--- src/rtl/piece_pkg.sv ---
// piece_pkg: shared types and constants for the piece scheduler.
//   piece_t        - tetromino type codes (I=0 .. L=6)
//   sched_state_t  - scheduler FSM states
//   NUM_PIECES     - number of legal piece types
//   INVALID_CODE   - LFSR type code that never maps to a piece
//   ENTRY_W        - width of one queued entry {type, rot}
//   is_legal_type  - helper that screens raw LFSR type bits
package piece_pkg;

    typedef enum logic [2:0] {
        I = 3'd0,
        O = 3'd1,
        T = 3'd2,
        S = 3'd3,
        Z = 3'd4,
        J = 3'd5,
        L = 3'd6
    } piece_t;

    typedef enum logic [1:0] {
        S_WARM = 2'd0,
        S_FILL = 2'd1,
        S_FULL = 2'd2
    } sched_state_t;

    localparam int          NUM_PIECES   = 7;
    localparam logic [2:0]  INVALID_CODE = 3'd7;
    localparam int          ENTRY_W      = 5;

    // A raw type code names a piece unless it is the single unused code.
    function automatic logic is_legal_type(input logic [2:0] code);
        return (code != INVALID_CODE);
    endfunction

endpackage

--- src/rtl/piece_sched_if.sv ---
// piece_sched_if: bundle between the LFSR / game FSM side and the scheduler.
//   rand_type[2:0], rand_rot[1:0] : raw LFSR fields
//   take                          : game FSM consumes the head piece
//   piece_valid/type/rot          : head piece
//   next_valid/next_type          : preview piece
//   count                         : queue occupancy
//   ready                         : warm-up finished
// Modports: master = game/LFSR side, slave = scheduler.
interface piece_sched_if #(
    parameter int DEPTH = 4
);
    localparam int CNT_W = $clog2(DEPTH + 1);

    logic [2:0]       rand_type;
    logic [1:0]       rand_rot;
    logic             take;
    logic             piece_valid;
    logic [2:0]       piece_type;
    logic [1:0]       piece_rot;
    logic             next_valid;
    logic [2:0]       next_type;
    logic [CNT_W-1:0] count;
    logic             ready;

    modport master (
        output rand_type, rand_rot, take,
        input  piece_valid, piece_type, piece_rot, next_valid, next_type, count, ready
    );

    modport slave (
        input  rand_type, rand_rot, take,
        output piece_valid, piece_type, piece_rot, next_valid, next_type, count, ready
    );

endinterface

--- src/rtl/piece_fifo.sv ---
// piece_fifo: small circular queue of {type, rot} entries with head and
// head+1 read ports, so the consumer sees the current piece and a preview.
//   clk, reset      : clock, synchronous active-high reset
//   push, wdata     : enqueue request and entry
//   pop             : dequeue request (ignored when empty)
//   count           : occupancy (registered)
//   head_valid/data : head entry
//   next_valid/data : entry behind the head
// A push is accepted when a slot is free or a pop happens in the same cycle.
// DEPTH need not be a power of two; pointers wrap by explicit compare.
module piece_fifo
    import piece_pkg::*;
#(
    parameter int DEPTH = 4,
    localparam int CNT_W = $clog2(DEPTH + 1),
    localparam int PTR_W = (DEPTH > 1) ? $clog2(DEPTH) : 1
) (
    input  logic               clk,
    input  logic               reset,
    input  logic               push,
    input  logic [ENTRY_W-1:0] wdata,
    input  logic               pop,
    output logic [CNT_W-1:0]   count,
    output logic               head_valid,
    output logic [ENTRY_W-1:0] head_data,
    output logic               next_valid,
    output logic [ENTRY_W-1:0] next_data
);

    localparam logic [CNT_W-1:0] DEPTH_C  = CNT_W'(DEPTH);
    localparam logic [PTR_W-1:0] LAST_PTR = PTR_W'(DEPTH - 1);

    logic [ENTRY_W-1:0] mem_r [DEPTH];
    logic [PTR_W-1:0]   head_r;
    logic [PTR_W-1:0]   tail_r;
    logic [CNT_W-1:0]   count_r;
    logic [CNT_W-1:0]   count_next_s;
    logic               head_valid_r;
    logic               next_valid_r;
    logic               do_pop_s;
    logic               do_push_s;

    function automatic logic [PTR_W-1:0] ptr_inc(input logic [PTR_W-1:0] p);
        if (p == LAST_PTR) begin
            return {PTR_W{1'b0}};
        end else begin
            return p + PTR_W'(1'b1);
        end
    endfunction

    // Qualify push/pop against occupancy and compute the next count.
    always_comb begin
        do_pop_s  = pop && (count_r != {CNT_W{1'b0}});
        do_push_s = push && ((count_r != DEPTH_C) || do_pop_s);
        case ({do_push_s, do_pop_s})
            2'b10:   count_next_s = count_r + CNT_W'(1'b1);
            2'b01:   count_next_s = count_r - CNT_W'(1'b1);
            default: count_next_s = count_r;
        endcase
    end

    // Storage, pointers, occupancy and the registered valid flags.
    always_ff @(posedge clk) begin
        if (reset) begin
            for (int i = 0; i < DEPTH; i++) begin
                mem_r[i] <= {ENTRY_W{1'b0}};
            end
            head_r       <= {PTR_W{1'b0}};
            tail_r       <= {PTR_W{1'b0}};
            count_r      <= {CNT_W{1'b0}};
            head_valid_r <= 1'b0;
            next_valid_r <= 1'b0;
        end else begin
            if (do_pop_s) begin
                head_r <= ptr_inc(head_r);
            end
            if (do_push_s) begin
                mem_r[tail_r] <= wdata;
                tail_r        <= ptr_inc(tail_r);
            end
            count_r      <= count_next_s;
            head_valid_r <= (count_next_s != {CNT_W{1'b0}});
            next_valid_r <= (count_next_s > CNT_W'(1'b1));
        end
    end

    assign count      = count_r;
    assign head_valid = head_valid_r;
    assign next_valid = next_valid_r;
    // Read straight from storage; contents past count are don't-care.
    assign head_data  = mem_r[head_r];
    assign next_data  = mem_r[ptr_inc(head_r)];

endmodule

--- src/rtl/piece_sched.sv ---
// piece_sched: turns free-running LFSR bits into a queue of legal pieces for
// the game FSM, exposing a head piece, a one-piece preview and a take strobe.
//   Clock  : sole clock (posedge)
//   reset  : synchronous, active-high; flushes queue, restarts warm-up
//   bus    : piece_sched_if.slave (rand_type, rand_rot, take in;
//            piece_valid/type/rot, next_valid/type, count, ready out)
// FSM: S_WARM waits WARMUP cycles so the LFSR leaves its all-zero start,
// S_FILL samples each cycle, S_FULL idles until the game takes a piece.
// Optional macro PIECE_NO_REPEAT_EN adds a repeat filter: a type equal to the
// last pushed one is rerolled up to MAX_REROLL times before being let through.
module piece_sched
    import piece_pkg::*;
#(
    parameter int DEPTH      = 4,
    parameter int WARMUP     = 16,
    parameter int MAX_REROLL = 3
) (
    input logic        Clock,
    input logic        reset,
    piece_sched_if.slave bus
);

    localparam int CNT_W  = $clog2(DEPTH + 1);
    localparam int WARM_W = $clog2(WARMUP + 1);

    localparam logic [1:0]       ST_WARM   = S_WARM;
    localparam logic [1:0]       ST_FILL   = S_FILL;
    localparam logic [1:0]       ST_FULL   = S_FULL;
    localparam logic [CNT_W-1:0] DEPTH_C   = CNT_W'(DEPTH);
    localparam logic [WARM_W-1:0] WARM_LAST = WARM_W'(WARMUP - 1);

    logic [1:0]         state_r;
    logic [1:0]         state_next_s;
    logic [WARM_W-1:0]  warm_cnt_r;
    logic               ready_r;
    logic [CNT_W-1:0]   fifo_count_s;
    logic               head_valid_s;
    logic               next_valid_s;
    logic [ENTRY_W-1:0] head_data_s;
    logic [ENTRY_W-1:0] next_data_s;
    logic               sample_s;
    logic               pop_s;
    logic               free_s;
    logic               code_ok_s;
    logic               repeat_block_s;
    logic               push_s;

`ifdef PIECE_NO_REPEAT_EN
    localparam int RR_W = (MAX_REROLL > 0) ? $clog2(MAX_REROLL + 1) : 1;
    localparam logic [RR_W-1:0] REROLL_LIMIT = RR_W'(MAX_REROLL);

    logic [RR_W-1:0] reroll_r;
    logic [2:0]      last_type_r;
    logic            have_last_r;
`endif

    // Accept/reject decision for the current LFSR sample.
    always_comb begin
        sample_s  = (state_r == ST_FILL);
        pop_s     = bus.take && head_valid_s;
        // A full queue still has room if the head leaves this same cycle.
        free_s    = (fifo_count_s != DEPTH_C) || pop_s;
        code_ok_s = is_legal_type(bus.rand_type);
`ifdef PIECE_NO_REPEAT_EN
        repeat_block_s = have_last_r && (bus.rand_type == last_type_r) &&
                         (reroll_r != REROLL_LIMIT);
`else
        repeat_block_s = 1'b0;
`endif
        push_s = sample_s && code_ok_s && !repeat_block_s && free_s;
    end

    // Next-state logic for the scheduler FSM.
    always_comb begin
        state_next_s = state_r;
        case (state_r)
            ST_WARM: begin
                if (warm_cnt_r == WARM_LAST) begin
                    state_next_s = ST_FILL;
                end else begin
                    state_next_s = ST_WARM;
                end
            end
            ST_FILL: begin
                // Stay sampling while the head is being taken, so a
                // simultaneous pop+push can keep the queue topped up.
                if ((fifo_count_s == DEPTH_C) && !pop_s) begin
                    state_next_s = ST_FULL;
                end else begin
                    state_next_s = ST_FILL;
                end
            end
            ST_FULL: begin
                if (pop_s) begin
                    state_next_s = ST_FILL;
                end else begin
                    state_next_s = ST_FULL;
                end
            end
            default: state_next_s = ST_WARM;
        endcase
    end

    // FSM state, warm-up counter and registered ready flag.
    always_ff @(posedge Clock) begin
        if (reset) begin
            state_r    <= ST_WARM;
            warm_cnt_r <= {WARM_W{1'b0}};
            ready_r    <= 1'b0;
        end else begin
            state_r <= state_next_s;
            ready_r <= (state_next_s != ST_WARM);
            if ((state_r == ST_WARM) && (warm_cnt_r != WARM_LAST)) begin
                warm_cnt_r <= warm_cnt_r + WARM_W'(1'b1);
            end else begin
                warm_cnt_r <= {WARM_W{1'b0}};
            end
        end
    end

`ifdef PIECE_NO_REPEAT_EN
    // Repeat filter memory: last pushed type and consecutive reroll count.
    always_ff @(posedge Clock) begin
        if (reset) begin
            reroll_r    <= {RR_W{1'b0}};
            last_type_r <= 3'd0;
            have_last_r <= 1'b0;
        end else if (push_s) begin
            reroll_r    <= {RR_W{1'b0}};
            last_type_r <= bus.rand_type;
            have_last_r <= 1'b1;
        end else if (sample_s && repeat_block_s) begin
            reroll_r <= reroll_r + RR_W'(1'b1);
        end
    end
`endif

    piece_fifo #(
        .DEPTH (DEPTH)
    ) u_fifo (
        .clk        (Clock),
        .reset      (reset),
        .push       (push_s),
        .wdata      ({bus.rand_type, bus.rand_rot}),
        .pop        (pop_s),
        .count      (fifo_count_s),
        .head_valid (head_valid_s),
        .head_data  (head_data_s),
        .next_valid (next_valid_s),
        .next_data  (next_data_s)
    );

    assign bus.piece_valid = head_valid_s;
    assign bus.piece_type  = head_data_s[4:2];
    assign bus.piece_rot   = head_data_s[1:0];
    assign bus.next_valid  = next_valid_s;
    assign bus.next_type   = next_data_s[4:2];
    assign bus.count       = fifo_count_s;
    assign bus.ready       = ready_r;

endmodule

--- src/flat_wrapper.sv ---
// flat-port wrapper written by rule: the top's interface ports become plain ports
module piece_sched_flat import piece_pkg::*;
#(
    parameter int DEPTH      = 4,
    parameter int WARMUP     = 16,
    parameter int MAX_REROLL = 3
)
  (Clock, reset, bus_rand_type, bus_rand_rot, bus_take, bus_piece_valid, bus_piece_type, bus_piece_rot, bus_next_valid, bus_next_type, bus_count, bus_ready);
  piece_sched_if #(.DEPTH(DEPTH)) bus_i ();
  input logic Clock;
  input logic reset;
  input wire logic [$bits(bus_i.rand_type)-1:0] bus_rand_type;
  input wire logic [$bits(bus_i.rand_rot)-1:0] bus_rand_rot;
  input wire logic [$bits(bus_i.take)-1:0] bus_take;
  output wire logic [$bits(bus_i.piece_valid)-1:0] bus_piece_valid;
  output wire logic [$bits(bus_i.piece_type)-1:0] bus_piece_type;
  output wire logic [$bits(bus_i.piece_rot)-1:0] bus_piece_rot;
  output wire logic [$bits(bus_i.next_valid)-1:0] bus_next_valid;
  output wire logic [$bits(bus_i.next_type)-1:0] bus_next_type;
  output wire logic [$bits(bus_i.count)-1:0] bus_count;
  output wire logic [$bits(bus_i.ready)-1:0] bus_ready;
  assign bus_i.rand_type = bus_rand_type;
  assign bus_i.rand_rot = bus_rand_rot;
  assign bus_i.take = bus_take;
  assign bus_piece_valid = bus_i.piece_valid;
  assign bus_piece_type = bus_i.piece_type;
  assign bus_piece_rot = bus_i.piece_rot;
  assign bus_next_valid = bus_i.next_valid;
  assign bus_next_type = bus_i.next_type;
  assign bus_count = bus_i.count;
  assign bus_ready = bus_i.ready;
  piece_sched #(.DEPTH(DEPTH), .WARMUP(WARMUP), .MAX_REROLL(MAX_REROLL)) u_core (.Clock(Clock), .reset(reset), .bus(bus_i));
endmodule
--- config.mk ---
export PLATFORM = asap7
export DESIGN_NAME = piece_sched_flat
export DESIGN_NICKNAME = d
export VERILOG_FILES = /design/src/rtl/piece_pkg.sv /design/src/rtl/piece_sched_if.sv /design/src/rtl/piece_fifo.sv /design/src/rtl/piece_sched.sv /design/src/flat_wrapper.sv
export SDC_FILE = /design/constraint.sdc
export NUM_CORES = 1
export LEC_CHECK = 0
export CAP_MARGIN = 10
export CORE_MARGIN = 1
export CORE_UTILIZATION = 45
export CORNER = WC
export DETAILED_ROUTE_END_ITERATION = 12
export DONT_BUFFER_PORTS = 1
export PLACE_DENSITY_LB_ADDON = 0.08
export SLEW_MARGIN = 15
export SYNTH_ARGS = -nofsm -noshare
export SYNTH_HDL_FRONTEND = slang
export SYNTH_SLANG_ARGS = --single-unit
--- constraint.sdc ---
# times in ps, capacitances in fF
create_clock -name Clock -period 780 [get_ports Clock]
set_input_delay 78 -clock Clock [delete_from_list [all_inputs] [get_ports Clock]]
set_output_delay 78 -clock Clock [all_outputs]
set_load 0.5 [all_outputs]
==> flow_summary_export.csv <==
group,metric,value,unit
timing,slew_violations,0,
timing,setup_tns,0,ps
worst_setup_path,start_kind,"register",
clock_network,clock-sinks,39,
route,postRouteAntennaNets,0,
worst_setup_path,crit_chain,"BUFx4f, BUFx4f, NAND2x1, OA211x2, AO21x1",
clock_network,post_cts_resized,0,
timing,rsz0062_at_grt,"no",
synthesis,synth.area.top_cells,"DFFHQNx1 38%, OAI21x1 7.4%, AO21x1 5.5%, INVx1 4.9%, OA21x2 4.7%",
place,pre_cts_ws,345,ps
synthesis,synth_top_flop_cell,"DFFHQNx1",
grt,grt_max_degree,26,
timing,maxSlewHeadroom,37.6,%
finish,syn2layout_area_growth,6.25,%
worst_hold_path,hold_path.class,"input pin to register",
finish,final_util,50.4,%
timing,timing.final.crit_period,470,ps
synthesis,syn_nets,246,
finish,drive_gt1_share,24.3,%
worst_setup_path,arrival,392,ps
clock_network,path_clk_slew,58,ps
clock_network,htreeDepth,2,
grt,track_usage,6.69,%
synthesis,synth_cells,238,
worst_setup_path,required,702,ps
clock_network,cts_buffers,5,
floorplan,core,63.4,µm²
worst_setup_path,cp_top_family,"flip-flops",
pwr,swShare,20.3,%
worst_setup_path,critPathBufInv,2,
finish,nets,246,
place,dp_hpwl,390,µm
route,drc,0,
route,wl_per_cell,1.76,µm
synthesis,synth.top_cell.area_share,37.8,%
timing,fin_ws,310,ps
synthesis,avgSynthCellArea,0.127,µm²
worst_setup_path,cpMostUsedCell,"BUFx4f",
grt,overflow,0,
pwr,ir_drop,0.873,mV
clock_network,cts_root_buf,"BUFx2",
place,placement.io_buffers,0,
clock_network,cts_setup_buffers,0,
worst_setup_path,max_stage_delay,116,ps
grt,grt_pass1_wl,869,µm
synthesis,netlist_area,30.1,µm²
pwr,internal-power,0.0665,mW
timing,worst_pin_slew,200,ps
synthesis,yosysWarnings,1,
synthesis,ys_ff_latch,39,
timing,setup_viol,0,
floorplan,dieWidth,10.2,µm
finish,n_antenna_cell,0,
synthesis,synth.distinct_cells,32,
worst_setup_path,critPathSlowestCell,"DFFHQNx1",
pwr,pwr-share-comb,3.1,%
worst_setup_path,cp_max_fo,9,
synthesis,yosysSeqAreaShare,37.8,%
route,dr.first_iter.drc_count,83,
clock_network,cts_buffer_depth,2,
timing,finalHoldViolCount,0,
synthesis,yosysTopAreaCell,"DFFHQNx1",
pwr,power.total,0.0840,mW
job,drv_cap,0,
outcome,status,"completed",
synthesis,async_flop_share,0,%
route,drt-pass1-iter-count,2,
floorplan,die_y,10.2,µm
grt,grt_pass1_vias,1912,
pwr,clkPwrFrac,40.8,%
pwr,pwr-share-seq,56.1,%
floorplan,die_area,104,µm²
floorplan,start_util,47.5,%
route,route.vias.total,1971,
worst_setup_path,worstSetupPathType,"register to output pin",
pwr,switchingPower,0.0170,mW
pwr,cellPowerDensity,2620,mW/mm²
place,place.gp.congestion,0.539,
worst_setup_path,critPathCaptureType,"output pin",
route,viasPerCell,6.64,
clock_network,cts_tree,"built",
timing,finClkSkew,8.94,ps
pwr,leakage,439,nW
floorplan,rows,29,
clock_network,clkLatencyLatePin,80,ps
route,totalWireLength,524,µm
timing,fmax,2130,MHz
timing,post-route-period-util,60.3,%
floorplan,ios,22,
## path summary, 6_finish.rpt
check / startpoint / end / slack (ps) / cells past startpoint
worst max-delay path: register / bus_piece_rot[0] / 310 / 5
worst min-delay path: reset / u_core.u_fifo.mem_r[3][2] / 7 / 2
worst max register to register: u_core.u_fifo.count[0] / u_core.u_fifo.mem_r[2][2] / 339 / 5
worst min register to register: u_core.u_fifo.mem_r[3][0] / u_core.u_fifo.mem_r[3][0] / 77 / 1
## synthesized netlist by cell type (3+ instances only)
cell type	count
OAI21x1	19
AO21x1	19
INVx1	34
NOR2x1	12
BUFx2	8
AND3x1	12
OR3x1	9
DFFHQNx1	39
NAND2x1	14
OA21x2	14
OA211x2	10
NOR3x1	5
OR4x1	6
AO21x2	5
BUFx3	3
OR5x1	3
AND2x2	6
## cell usage in the layout (no fill, tap or decap)
master and count:
INVx1 34, XOR2x2 2, BUFx2 11, NAND2x1 14, AOI21x1 2, DFFHQNx1 39
OR3x1 9, OAI21x1 19, OA211x2 10, OA21x2 14, INVx2 1, NOR2x1 12
AO221x2 1, BUFx4f 4, AND4x1 2, AND2x2 6, OR2x2 1, AO32x1 1
OR5x1 3, AOI211x1 1, AO21x1 19, AO21x2 5, AND5x2 1, OAI22x1 1
OR4x1 6, AO211x2 1, BUFx24 1, AND3x1 12, NAND3x1 2, NOR3x1 5
## metrics by stage
step                      cell area (µm²)  hold slack [ps]  cells
after floorplan                      30.1             74.1    238
after global placement               30.3             73.6    281
after detailed placement             30.3             73.9    281
after CTS                            31.8             1.62    295
after global routing                 32.0            0.676    297
final                                32.0             6.83    297
## cell type report
| class | count | area [µm²] |
|---|---|---|
| tap | 58 | 1.69 |
| clock buffer | 8 | 1.04 |
| fill | 345 | 31.4 |
| inverter | 35 | 1.55 |
| sequential | 39 | 11.4 |
| multi-input combinational | 149 | 15.7 |
| timing repair buffer | 8 | 0.671 |
## power groups by stage
stage	sequential (mW)	clock (mW)	combinational (mW)
after CTS	0.0471	0.0348	0.00259
final	0.0471	0.0342	0.00257
after floorplan	0.0491	0	0.00275
after global placement	0.0492	0	0.00178
after detailed placement	0.0492	0	0.00184
after global routing	0.0472	0.0363	0.00273
## layer usage
metal / vias to the layer above / track usage, % / wire length [µm]
M7: - / 0 / 0
M4: 16 / 2.10 / 34
M2: 1067 / 13.3 / 199
M5: 0 / 2.06 / 15
M6: 0 / 0 / 0
M3: 78 / 14.9 / 274
M1: 810 / - / -
## flip-flops by register name, indices dropped and copies added (netlist names), named ones only
name,flops
u_core.u_fifo.head_valid,1
u_core.u_fifo.next_valid,1
u_core.bus.ready,1
u_core.u_fifo.tail_r,2
u_core.u_fifo.head_r,2
u_core.u_fifo.count,3
u_core.warm_cnt_r,5
u_core.u_fifo.mem_r,20
u_core.state_r,2
## repair_timing
action	in CTS	in global routing
setup endpoints to repair	0	0
endpoints found under the hold margin	20	0
hold buffers	6	0
## logic make-up (layout without fill, tap and decap cells)
kind of cell	after synthesis	in the layout	share of synthesized area, %
AOI/OAI and AO/OA	74	74	26.7
xor gates and xnor gates	2	2	1.07
buffers and inverters	50	51	10.2
DFF	39	39	37.8
and+or+nand+nor	73	73	24.3
No activity file was read; power rests on OpenSTA's default activity.
